**config.mk**
```make
export PLATFORM = asap7
export DESIGN_NAME = pipe_stall_ctrl
export DESIGN_NICKNAME = d
export VERILOG_FILES = /design/src/rtl/pipe_stall_ctrl_pkg.sv /design/src/rtl/pipe_stall_ctrl_mc_seq_counter.sv /design/src/rtl/pipe_stall_ctrl.sv
export SDC_FILE = /design/constraint.sdc
export NUM_CORES = 1
export LEC_CHECK = 0
export BUFFER_PORTS_ARGS = -buffer_cell BUFx2_ASAP7_75t_R
export CORE_MARGIN = 1.2
export CORE_UTILIZATION = 36
export CORNER = BC
export CTS_CLUSTER_DIAMETER = 50
export DETAILED_ROUTE_END_ITERATION = 8
export HOLD_SLACK_MARGIN = 5.0
export PLACE_DENSITY_LB_ADDON = 0.25
export SYNTH_ARGS = -nofsm -noshare
export SYNTH_HDL_FRONTEND = slang
export SYNTH_SLANG_ARGS = --single-unit
```
**constraint.sdc**
```tcl
# times in ps, capacitances in fF
create_clock -name clk -period 200 [get_ports clk]
set_input_delay 0 -clock clk [delete_from_list [all_inputs] [get_ports clk]]
set_output_delay 0 -clock clk [all_outputs]
set_load 10 [all_outputs]
```
**src/rtl/pipe_stall_ctrl_pkg.sv**
```systemverilog
// Shared constants for the pipeline stall controller: stall vectors, sequencer
// state encodings and enable levels.
package pipe_stall_ctrl_pkg;

  typedef logic [5:0] stall_vec_t;

  // bit0 PC, bit1 IF, bit2 ID, bit3 EX, bit4 MEM, bit5 WB; 1 = hold
  localparam stall_vec_t STALL_NONE = 6'b000000;
  localparam stall_vec_t STALL_ID   = 6'b000111;
  localparam stall_vec_t STALL_EX   = 6'b001111;
  localparam stall_vec_t STALL_MEM  = 6'b011111;

  localparam logic [1:0] S_IDLE = 2'd0;
  localparam logic [1:0] S_RUN  = 2'd1;
  localparam logic [1:0] S_DONE = 2'd2;

  localparam logic ENABLE  = 1'b1;
  localparam logic DISABLE = 1'b0;

endpackage

```
**src/rtl/pipe_stall_ctrl_mc_seq_counter.sv**
```systemverilog
// Multi-cycle EX sequencer: counts wall-clock stall cycles for one op and
// pulses mc_done when the result is ready.
//
// state | meaning
// IDLE  | no op; mc_start launches one (EX stalled in the start cycle)
// RUN   | op in flight, EX stalled, cnt = remaining stall cycles
// DONE  | result valid, EX released, mc_start ignored
module mc_seq_counter
  import pipe_stall_ctrl_pkg::*;
#(
  parameter int CNT_W = 6
) (
  input  logic             clk,
  input  logic             rst,
  input  logic             mc_start,
  input  logic [CNT_W-1:0] mc_cycles,
  input  logic             flush_req,
  output logic             ex_stall,
  output logic             mc_busy,
  output logic             mc_done
);

  localparam logic [CNT_W-1:0] CNT_ONE = {{(CNT_W-1){1'b0}}, 1'b1};

  logic [1:0]       r_state;
  logic [1:0]       w_state_nxt;
  logic [CNT_W-1:0] r_cnt;
  logic [CNT_W-1:0] w_cnt_nxt;
  logic [CNT_W-1:0] w_len;
  logic             w_start;

  // A flush in the same cycle drops the start entirely.
  assign w_start = (r_state == S_IDLE) && mc_start && !flush_req;
  assign w_len   = (mc_cycles == '0) ? CNT_ONE : mc_cycles;

  always_comb begin
    w_state_nxt = r_state;
    w_cnt_nxt   = r_cnt;
    if (flush_req) begin
      w_state_nxt = S_IDLE;
      w_cnt_nxt   = '0;
    end else begin
      case (r_state)
        S_IDLE: begin
          if (mc_start) begin
            if (w_len == CNT_ONE) begin
              w_state_nxt = S_DONE;
            end else begin
              w_state_nxt = S_RUN;
              w_cnt_nxt   = w_len - CNT_ONE;
            end
          end
        end
        S_RUN: begin
          if (r_cnt == CNT_ONE) begin
            w_state_nxt = S_DONE;
            w_cnt_nxt   = '0;
          end else begin
            w_cnt_nxt = r_cnt - CNT_ONE;
          end
        end
        S_DONE: begin
          w_state_nxt = S_IDLE;
          w_cnt_nxt   = '0;
        end
        default: begin
          w_state_nxt = S_IDLE;
          w_cnt_nxt   = '0;
        end
      endcase
    end
  end

  always_ff @(posedge clk or posedge rst) begin
    if (rst) begin
      r_state <= S_IDLE;
      r_cnt   <= '0;
    end else begin
      r_state <= w_state_nxt;
      r_cnt   <= w_cnt_nxt;
    end
  end

  assign ex_stall = w_start || (r_state == S_RUN);
  assign mc_busy  = (r_state == S_RUN) ? ENABLE : DISABLE;
  assign mc_done  = (r_state == S_DONE) ? ENABLE : DISABLE;

endmodule

```
**src/rtl/pipe_stall_ctrl.sv**
```systemverilog
// Pipeline stall/flush controller: priority-encodes stall requests into the
// per-stage hold vector and registers flush pulses with their redirect PC.
module pipe_stall_ctrl
  import pipe_stall_ctrl_pkg::*;
#(
  parameter int CNT_W = 6,
  parameter int PC_W  = 32
) (
  input  logic             clk,
  input  logic             rst,
  input  logic             stallreq_id,
  input  logic             stallreq_mem,
  input  logic             mc_start,
  input  logic [CNT_W-1:0] mc_cycles,
  input  logic             flush_req,
  input  logic [PC_W-1:0]  flush_pc,
  output logic [5:0]       stall,
  output logic             flush,
  output logic [PC_W-1:0]  new_pc,
  output logic             mc_busy,
  output logic             mc_done
);

  logic            w_ex_stall;
  logic            r_flush;
  logic [PC_W-1:0] r_new_pc;

  mc_seq_counter #(
    .CNT_W(CNT_W)
  ) u_mc_seq (
    .clk      (clk),
    .rst      (rst),
    .mc_start (mc_start),
    .mc_cycles(mc_cycles),
    .flush_req(flush_req),
    .ex_stall (w_ex_stall),
    .mc_busy  (mc_busy),
    .mc_done  (mc_done)
  );

  // new_pc keeps the last handler address once the flush pulse ends.
  always_ff @(posedge clk or posedge rst) begin
    if (rst) begin
      r_flush  <= DISABLE;
      r_new_pc <= '0;
    end else begin
      r_flush <= flush_req;
      if (flush_req) begin
        r_new_pc <= flush_pc;
      end
    end
  end

  always_comb begin
    stall = STALL_NONE;
    if (r_flush) begin
      stall = STALL_NONE;
    end else if (stallreq_mem) begin
      stall = STALL_MEM;
    end else if (w_ex_stall) begin
      stall = STALL_EX;
    end else if (stallreq_id) begin
      stall = STALL_ID;
    end
  end

  assign flush  = r_flush;
  assign new_pc = r_new_pc;

endmodule

```
==> results of run 1 <==
## cells in the mapped netlist (2+ instances only)
cell         count  share of area, %
INVx1           43               6.1
DFFASRHQNx1     41                51
NAND2x1         36                10
OA21x2          33                11
BUFx2           11               2.6
AO21x1           8               2.3
OAI21x1          7               2.7
AND3x1           6               1.7
AND2x2           5               1.4
AND4x1           5               1.7
OR3x1            3              0.86
AOI21x1          2              0.76
XNOR2x2          2               1.0
## critical path: stages (launching register included)
cell and delay [ps]:
DFFASRHQNx1 46, AND2x2 22, AO221x1 22, AND2x2 15
AO21x2 20, BUFx2 26
## timing repair
action,in CTS,in global routing
setup buffers,1,0
resized for setup,0,1
hold endpoints to repair,82,53
endpoints found under the setup margin,3,3
hold buffers,101,17
## registers in the layout (all words and copies together), names as in the netlist
register and count:
flush 1, new_pc 32, u_mc_seq.r_cnt 6, u_mc_seq.r_state 2
## how the worst min path moves through the flow
stage,to,slack (ps),cells past startpoint
2_1_floorplan,flush,-10,0
5_1_grt,new_pc[5],5,5
6_report,u_mc_seq.r_state[1],6,5
3_5_place_dp,flush,7,1
3_3_place_gp,flush,7,1
4_1_cts,flush,-15,3
## power breakdown
group / total, mW / internal [mW] / switching, mW / leakage [nW]
logic: 0.391 / 0.170 / 0.221 / 19.3
registers: 0.324 / 0.294 / 0.0302 / 4.89
clock network: 0.165 / 0.0654 / 0.100 / 0.462
total: 0.881 / 0.529 / 0.351 / 24.6
## stage by stage
step / util [%] / setup slack (ps) / cell area (um2) / instances / hold slack (ps)
4_1_cts: 58.5 / 2.09 / 47.9 / 510 / -14.7
3_3_place_gp: 48.6 / 37.0 / 39.7 / 400 / 6.94
3_5_place_dp: 48.6 / 36.4 / 39.7 / 400 / 7.05
5_1_grt: 60.1 / 0.360 / 49.1 / 527 / 5.03
2_1_floorplan: - / 5.82 / 32.4 / 260 / -9.97
6_report: 60.1 / 6.31 / 49.1 / 527 / 6.44
## placed cells by master, fill, tap and decap left out, types with 2 or more instances in the layout
cell,Yosys,final
INVx2,0,2
TIEHIx1,1,41
AO21x1,8,7
AND2x2,5,5
NAND2x1,36,36
BUFx2,11,207
AND3x1,6,6
AND4x1,5,5
DFFASRHQNx1,41,41
OR3x1,3,3
AO21x2,1,2
XNOR2x2,2,2
BUFx3,0,4
OAI21x1,7,7
OA21x2,33,33
INVx1,43,41
AOI21x1,2,2
## cell families after synthesis
kind of cell | after synthesis
buffers and inverters | 56
AO/OA/AOI/OAI | 56
XOR/XNOR | 3
AND/OR/NAND/NOR | 62
other | 2
flip-flops | 41
## layout make-up
| cell class | count | share of cell area (%) |
|---|---|---|
| timing repair buffer | 206 | 30.8 |
| clock inverter | 1 | 0.148 |
| multi-input combinational | 121 | 24.6 |
| tie | 42 | 3.74 |
| clock buffer | 7 | 1.25 |
| tap | 66 | 3.92 |
| sequential | 41 | 31.6 |
| inverter | 43 | 3.89 |
## metal layers
layer / track usage, % / vias to the layer above
M6: 0 / 0
M1: - / 1128
M2: 14.4 / 1450
M4: 2.79 / 37
M5: 2.00 / 0
M3: 12.0 / 144
M7: 0 / -
==> reports/summary.txt, run 1 <==
width of the chip = 11.6 um
root buffer cell = BUFx2
Crit. Startpoint = u_mc_seq.r_state[1]
fmax = 5160 MHz
routed length on M2 = 283 um
Tmin final = 194 ps
CTS tree = built
post-synth cell types = 31
register area share after synthesis = 50.7%
Sequential Area = 15.5 um2
Async SR Flop Fraction = 100%
number of global-route vias before repair = 2684
die height = 11.6 um
drt first pass iters = 4
flop2flop setup slack = 28 ps
clock sinks = 41
XOR/XNOR Fraction of Synth Area = 1.57%
Final Hold Fails = 0
Adder-Cell Fraction of Synth Area = 0%
share of cells above drive strength 1 = 57.0%
power per standard cell area = 17900 nW/um2
global-route wire length before repair = 1160 um
unrepaired setup endpoints after global routing = false
Layout area overhead = 60.3%
CORE AREA = 81.8 um2
htree depth = 2
Post-DP HPWL = 469 um
Synth Area per Inst = 0.139 um2
fillcell total = 461
drt wl/cell = 1.35 um
hold crit path type = in -> reg
Pwr Total = 0.881 mW
grt total ovfl = 0
Critical Path AT = 194 ps
flops & latches, synth = 41
wire length on M4 = 70 um
antenna cell count = 0
Setup CP Type = reg -> out
Total Neg Setup Slack = 0 ps
I/O Buffers = 83
Mapped Area = 30.6 um2
via count = 2759
CP endpoint = stall[1]
Rel. slew slack = 68.8%
run status = complete, no violations
nature of the critical path endpoint = output pin
DR iter-0 viols = 59
Critical R2R Launch = u_mc_seq.r_state[0]
total CTS buffers = 5
largest family of logic cells by synthesized area = compound AO/OA/AOI/OAI gates
DR top layer = M5
complex-gate fraction of the synthesized area = 19.4%
final wirelength = 711 um
startpoint types = flip-flop
worst path required time = 200 ps
GRT Total Usage = 6.35%
cells after synthesis = 220
Simple-Gate Fraction of Synth Area = 18.5%
Fin Clk Skew = 4.69 ps
RR Endpoint = u_mc_seq.r_cnt[3]
vias per cell = 5.24
Post-synth top flop = DFFASRHQNx1
Slew Viols, Final = 0
CP max FO = 5
post-route ant nets = 0
row count = 33
Skew-Pair Late Insertion Delay = 40 ps
worst hold path startpoint = mc_cycles[3]
Residual DRC = 0
Peak VDD IR = 3790 uV
largest net degree at the start of global routing = 65
yosys synthesis warning count = 1
Multi-input gate area = 12.1 um2
Die ar. = 135 um2
# setup viols final = 0
clk slew on worst S/H paths = 29 ps
Max clock buf depth = 2
WL M3 = 321 um
Final Cycle Share = 96.8%
Pleak = 24.6 nW
routability cong. = 0.515
Max Cap Viol = 0
Initial Util = 37.5%
R2R cell count = 5
nets = 504
Slew @ Worst Pin = 100 ps
num ports = 85
No activity file was read; power rests on OpenSTA's default activity.
==> run 2: changes to the inputs <==
Settings changed: CELL_PAD_IN_SITES_DETAIL_PLACEMENT set to 1, CELL_PAD_IN_SITES_GLOBAL_PLACEMENT set to 2, CORE_UTILIZATION 36 to 32.
==> run 2 against run 1 <==
  * Global-route usage grew 0.31 points
  * Hold slack gained 0.61 ps
  * Combinational power grew 2%
  * Sequential power is essentially flat
  * Power grew 1.1%
  * Cell area grew 0.83%
  * Non-clock buffer count grew 3
  * Clock skew shrank 0.86 ps
  * Fmax grew 0.34%
  * Critical path type unchanged
==> reports/summary.txt, run 2 (synthesis results as in run 1) <==
run status = complete, no violations (unchanged)
Peak VDD IR = 5010 uV (was 3790 uV)
# setup viols final = 0 (unchanged)
power per standard cell area = 18000 nW/um2 (was 17900 nW/um2)
Max Cap Viol = 0 (unchanged)
row count = 35 (was 33)
startpoint types = flip-flop (unchanged)
CORE AREA = 91.9 um2 (was 81.8 um2)
Critical Path AT = 193 ps (was 194 ps)
Layout Cell Area excl Fill = 49.5 um2 (was 49.1 um2)
nature of the critical path endpoint = output pin (unchanged)
width of the chip = 12.2 um (was 11.6 um)
htree depth = 2 (unchanged)
GRT Total Usage = 6.65% (was 6.35%)
Placed Area = 40.0 um2 (was 39.7 um2)
Rel. slew slack = 69.8% (was 68.8%)
Pleak = 24.9 nW (was 24.6 nW)
Initial Util = 33.4% (was 37.5%)
Residual DRC = 0 (unchanged)
num ports = 85 (unchanged)
nets = 507 (was 504)
Setup CP Type = reg -> out (unchanged)
Post-DP HPWL = 515 um (was 469 um)
Slew @ Worst Pin = 96.8 ps (was 100 ps)
clock sinks = 41 (unchanged)
hold crit path type = in -> reg (unchanged)
global-route wire length before repair = 1310 um (was 1160 um)
vias per cell = 5.25 (was 5.24)
most frequent cells in the layout = BUFx2 (208), INVx1 (42), DFFASRHQNx1 (41), TIEHIx1 (41), NAND2x1 (36) (was BUFx2 (207), INVx1 (41), DFFASRHQNx1 (41), TIEHIx1 (41), NAND2x1 (36))
number of global-route vias before repair = 2898 (was 2684)
grt total ovfl = 0 (unchanged)
largest net degree at the start of global routing = 42 (was 65)
Final Cycle Share = 96.5% (was 96.8%)
DR iter-0 viols = 62 (was 59)
Post-Place Setup Slack = 35.0 ps (was 36.4 ps)
Max clock buf depth = 2 (unchanged)
Tmin final = 193 ps (was 194 ps)
clk slew on worst S/H paths = 29 ps (about the same)
final std cells w/o fill = 534 (was 527)
fillcell total = 738 (was 461)
Layout area overhead = 61.7% (was 60.3%)
post-route ant nets = 0 (unchanged)
Final WS setup = 6.96 ps (was 6.31 ps)
die height = 12.2 um (was 11.6 um)
# resized after CTS = 0 (unchanged)
via count = 2804 (was 2759)
drt wl/cell = 1.54 um (was 1.35 um)
commonest non-fill, non-tap cell in the layout = BUFx2 (unchanged)
final wirelength = 823 um (was 711 um)
worst path required time = 200 ps (about the same)
unrepaired setup endpoints after global routing = false (unchanged)
Final Hold Fails = 0 (unchanged)
placed cells = 405 (was 400)
max reg flops = 32 (unchanged)
CTS tree = built (unchanged)
root buffer cell = BUFx2 (unchanged)
total CTS buffers = 5 (unchanged)
antenna cell count = 0 (unchanged)
CP max FO = 5 (unchanged)
Die ar. = 148 um2 (was 135 um2)
share of cells above drive strength 1 = 57.1% (was 57.0%)
drt first pass iters = 3 (was 4)
Skew-Pair Late Insertion Delay = 40 ps (about the same)
routability cong. = 0.528 (was 0.515)
fmax = 5180 MHz (was 5160 MHz)
Fin Clk Skew = 3.84 ps (was 4.69 ps)
Total Neg Setup Slack = 0 ps (unchanged)
Slew Viols, Final = 0 (unchanged)
I/O Buffers = 83 (unchanged)
## run 2: routing by layer
metal	global-route usage, %	up-vias	wire length (um)
M1	-	1134	-
M2	13.8	1489	308
M3	14.1	125	413
M4	1.81	56	44
M5	2.60	0	57
M6	0	0	0
M7	0	-	0
## run 2: critical path, stage by stage, from the launching register on
cell and delay (ps):
DFFASRHQNx1 47, AND2x2 23, AO221x1 22, AND2x2 15, AO21x2 19, BUFx2 26
## run 2: metrics by stage
stage / hold slack (ps) / power (mW) / utilization, %
finish: 7.04 / 0.891 / 53.9
global route: 5.25 / 0.922 / 53.9
CTS: -13.4 / 0.885 / 52.5
detailed placement: 6.66 / 0.662 / 43.6
global placement: 6.86 / 0.661 / 43.6
floorplan: -9.97 / 0.594 / -
## run 2: final timing paths
check | to | startpoint | slack (ps) | depth (start not counted)
max | stall[2] | u_mc_seq.r_state[1] | 7 | 5
min | new_pc[13] | flush_pc[13] | 7 | 5
max reg2reg | u_mc_seq.r_cnt[5] | u_mc_seq.r_state[1] | 36 | 5
min reg2reg | u_mc_seq.r_cnt[4] | u_mc_seq.r_cnt[4] | 49 | 1
max in group asynchronous | new_pc[16] | rst | 162 | 5
min in group asynchronous | new_pc[17] | rst | 10 | 5
## run 2: cell type report
cell class	count	area, um2	area share (%)
well taps	70	2.04	4.12
inverters	43	1.90	3.83
repair buffers	209	15.5	31.2
multi-input cells	121	12.1	24.4
clock buffers	7	0.612	1.24
tie cells	42	1.84	3.71
flip-flops and latches	41	15.5	31.4
clock inverters	1	0.0729	0.147
## run 2: what timing repair did
item                                    CTS  global route
hold buffers                            101            18
hold endpoints to repair                 82            54
setup buffers                             2             0
endpoints found under the setup margin    3             0
## run 2: where the power goes
group / internal, mW / switching (mW)
registers: 0.294 / 0.0306
clock network: 0.0656 / 0.104
logic: 0.173 / 0.224
==> run 3: changes to the inputs <==
Settings changed: ABC_AREA set to 1, BUFFER_PORTS_ARGS -buffer_cell BUFx2_ASAP7_75t_R to -buffer_cell BUFx4_ASAP7_75t_R.
==> run 3 against run 2 <==
  * Cell area increased by 8.1%
  * Hold slack got worse by 0.34 ps
  * Via count increased by 1.0%
  * Combinational power increased by 64%
  * Clock-buffer cell count unchanged
  * Clock skew decreased by 0.49 ps
  * Fmax increased by 3.3%
  * Critical path type unchanged
  * Highest routed layer unchanged
==> reports/summary.txt, run 3 <==
Post-Place Setup Slack = 38.3 ps (was 35.0 ps)
hold worst-path end = u_mc_seq.r_cnt[4] (was new_pc[13])
Total Neg Setup Slack = 0 ps (unchanged)
total CTS buffers = 5 (unchanged)
grt total ovfl = 0 (unchanged)
flops & latches, synth = 41 (unchanged)
final wirelength = 846 um (was 823 um)
Final WS setup = 13.1 ps (was 6.96 ps)
num ports = 85 (unchanged)
nets = 521 (was 507)
Synth Area per Inst = 0.135 um2 (was 0.139 um2)
ranking of synthesized cells by area = DFFASRHQNx1 (47%), NOR2x1 (11%), AO21x1 (9.3%) (was DFFASRHQNx1 (51%), OA21x2 (11%), NAND2x1 (10%))
number of global-route vias before repair = 2978 (was 2898)
Rel. slew slack = 65.5% (was 69.8%)
I/O Buffers = 83 (unchanged)
register area share after synthesis = 47.2% (was 50.7%)
drt first pass iters = 2 (was 3)
drt wl/cell = 1.53 um (was 1.54 um)
Post-synth top flop = DFFASRHQNx1 (unchanged)
most frequent cells in the layout = BUFx2 (116), BUFx4 (83), INVx1 (48) (was BUFx2 (208), INVx1 (42), DFFASRHQNx1 (41), TIEHIx1 (41), NAND2x1 (36))
Slowest cell on crit path = DFFASRHQNx1 (unchanged)
Initial Util = 32.7% (was 33.4%)
Slew Viols, Final = 0 (unchanged)
# resized after CTS = 0 (unchanged)
Residual DRC = 0 (unchanged)
Fin Clk Skew = 3.35 ps (was 3.84 ps)
worst hold path startpoint = mc_cycles[4] (was flush_pc[13])
Pleak = 25.9 nW (was 24.9 nW)
largest net degree at the start of global routing = 67 (was 42)
Top cell by count, worst path = AO21x1 (was AND2x2)
Simple-Gate Fraction of Synth Area = 21.3% (was 18.5%)
cells after synthesis = 244 (was 220)
share of cells above drive strength 1 = 48.5% (was 57.1%)
Peak VDD IR = 4860 uV (was 5010 uV)
nature of the critical path endpoint = output pin (unchanged)
worst path required time = 200 ps (about the same)
Setup CP Type = reg -> out (unchanged)
Adder-Cell Fraction of Synth Area = 0% (unchanged)
antenna cell count = 0 (unchanged)
XOR/XNOR Fraction of Synth Area = 0.973% (was 1.57%)
GRT Total Usage = 6.78% (was 6.65%)
commonest non-fill, non-tap cell in the layout = BUFx2 (unchanged)
Tmin final = 187 ps (was 193 ps)
Slew @ Worst Pin = 111 ps (was 96.8 ps)
Commonest cells post-synth = INVx1 (48), DFFASRHQNx1 (41), NOR2x1 (41) (was INVx1 (43), DFFASRHQNx1 (41), NAND2x1 (36))
startpoint types = flip-flop (unchanged)
Final Hold Fails = 0 (unchanged)
Post-DP HPWL = 571 um (was 515 um)
Skew-Pair Late Insertion Delay = 39 ps (was 40 ps)
post-route ant nets = 0 (unchanged)
cells along the critical path = AO21x1 > OA21x2 > AO21x1 > BUFx4 (was AND2x2 > AO221x1 > AND2x2 > AO21x2 > BUFx2)
run status = complete, no violations (unchanged)
routability cong. = 0.510 (was 0.528)
CTS tree = built (unchanged)
most frequent cell after synthesis = INVx1 (unchanged)
largest family of logic cells by synthesized area = simple AND/OR/NAND/NOR gates (was compound AO/OA/AOI/OAI gates)
hold crit path type = in -> reg (unchanged)
Critical Path AT = 187 ps (was 193 ps)
top cell type by total area after synthesis = DFFASRHQNx1 (unchanged)
Top delay family on crit path = flip-flops (unchanged)
clock sinks = 41 (unchanged)
Mapped Area = 33.0 um2 (was 30.6 um2)
clk slew on worst S/H paths = 27 ps (was 29 ps)
R2R cell count = 6 (was 5)
yosys synthesis warning count = 1 (unchanged)
Max clock buf depth = 2 (unchanged)
Die ar. = 157 um2 (was 148 um2)
via count = 2832 (was 2804)
Final Cycle Share = 93.4% (was 96.5%)
power per standard cell area = 21900 nW/um2 (was 18000 nW/um2)
htree depth = 2 (unchanged)
die height = 12.5 um (was 12.2 um)
CORE AREA = 101 um2 (was 91.9 um2)
width of the chip = 12.5 um (was 12.2 um)
CP Buf/Inv Count = 1 (unchanged)
Async SR Flop Fraction = 100% (unchanged)
global-route wire length before repair = 1420 um (was 1310 um)
post-synth cell types = 26 (was 31)
Critical R2R Launch = u_mc_seq.r_state[1] (unchanged)
RR Endpoint = u_mc_seq.r_cnt[1] (was u_mc_seq.r_cnt[5])
row count = 37 (was 35)
unrepaired setup endpoints after global routing = false (unchanged)
top cell type's share of synthesized area = 47.2% (was 50.7%)
CP max stage delay = 61 ps (was 47 ps)
fmax = 5350 MHz (was 5180 MHz)
Placed Area = 44.8 um2 (was 40.0 um2)
flop2flop setup slack = 32 ps (was 36 ps)
max reg flops = 32 (unchanged)
DR iter-0 viols = 59 (was 62)
Layout area overhead = 62.6% (was 61.7%)
vias per cell = 5.13 (was 5.25)
complex-gate fraction of the synthesized area = 20.4% (was 19.4%)
Max Cap Viol = 0 (unchanged)
hold path cells = 6 (was 5)
# setup viols final = 0 (unchanged)
Layout Cell Area excl Fill = 53.6 um2 (was 49.5 um2)
CP max FO = 6 (was 5)
root buffer cell = BUFx2 (unchanged)
-- run 3: power by group --
| part | switching, mW | total [mW] | internal, mW |
|---|---|---|---|
| logic | 0.371 | 0.650 | 0.280 |
| registers | 0.0440 | 0.353 | 0.309 |
| clock network | 0.102 | 0.168 | 0.0655 |
-- run 3: stage by stage --
step / util, % / hold slack, ps / total power [mW] / cells
after floorplan: - / -9.97 / 0.811 / 284
after global placement: 44.4 / 19.5 / 0.944 / 433
after detailed placement: 44.4 / 19.7 / 0.947 / 433
after CTS: 52.4 / -9.62 / 1.17 / 543
after global routing: 53.1 / 5.74 / 1.22 / 552
final: 53.1 / 6.70 / 1.17 / 552
-- run 3: layout make-up --
type                    instances  area (um2)
fillers                       788        47.3
well taps                      74        2.16
clock buffers                   7       0.612
repair buffers                197        16.9
clock inverters                 1      0.0729
tie cells                      42        1.84
flip-flops and latches         41        15.5
multi-input cells             138        14.1
inverters                      52        2.39
-- run 3: logic make-up (layout without fill, tap and decap cells) --
logic type	after synthesis	after routing
xor gates and xnor gates	2	2
AOI/OAI and AO/OA	63	63
buffers and inverters	63	257
other	2	42
and+or+nand+nor	73	73
DFF	41	41
-- run 3: layer usage --
layer | vias to the layer above | share of wire (%) | GRT usage, % | wire length, um
M5 | 0 | 5.7 | 2.57 | 48
M1 | 1164 | - | - | -
M6 | 0 | 0 | 0 | 0
M2 | 1496 | 37 | 13.6 | 317
M4 | 50 | 6.0 | 2.22 | 51
M3 | 122 | 51 | 14.5 | 428
M7 | - | 0 | 0 | 0
-- run 3: worst max-delay path by stage --
stage                        startpoint  slack [ps]  cells after the start                 to
floorplan           u_mc_seq.r_state[0]           5                      5           stall[1]
global placement    u_mc_seq.r_state[1]          40                      6  u_mc_seq.r_cnt[1]
detailed placement  u_mc_seq.r_state[1]          38                      6  u_mc_seq.r_cnt[1]
CTS                 u_mc_seq.r_state[0]           1                      5           stall[2]
global route        u_mc_seq.r_state[1]           4                      4           stall[2]
finish              u_mc_seq.r_state[1]          13                      4           stall[0]
-- run 3: worst register-to-register path: cells and delay by family, from the launching register on --
| kind | cells | stage delay [ps] |
|---|---|---|
| AOI/OAI and AO/OA | 2 | 33 |
| buffers and inverters | 1 | 11 |
| and+or+nand+nor | 3 | 51 |
| DFF | 1 | 61 |
-- run 3: what timing repair did --
action,4_1_cts,5_1_grt
setup buffers,0,1
endpoints found under the hold margin,82,45
hold buffers,102,8
endpoints found under the setup margin,0,3
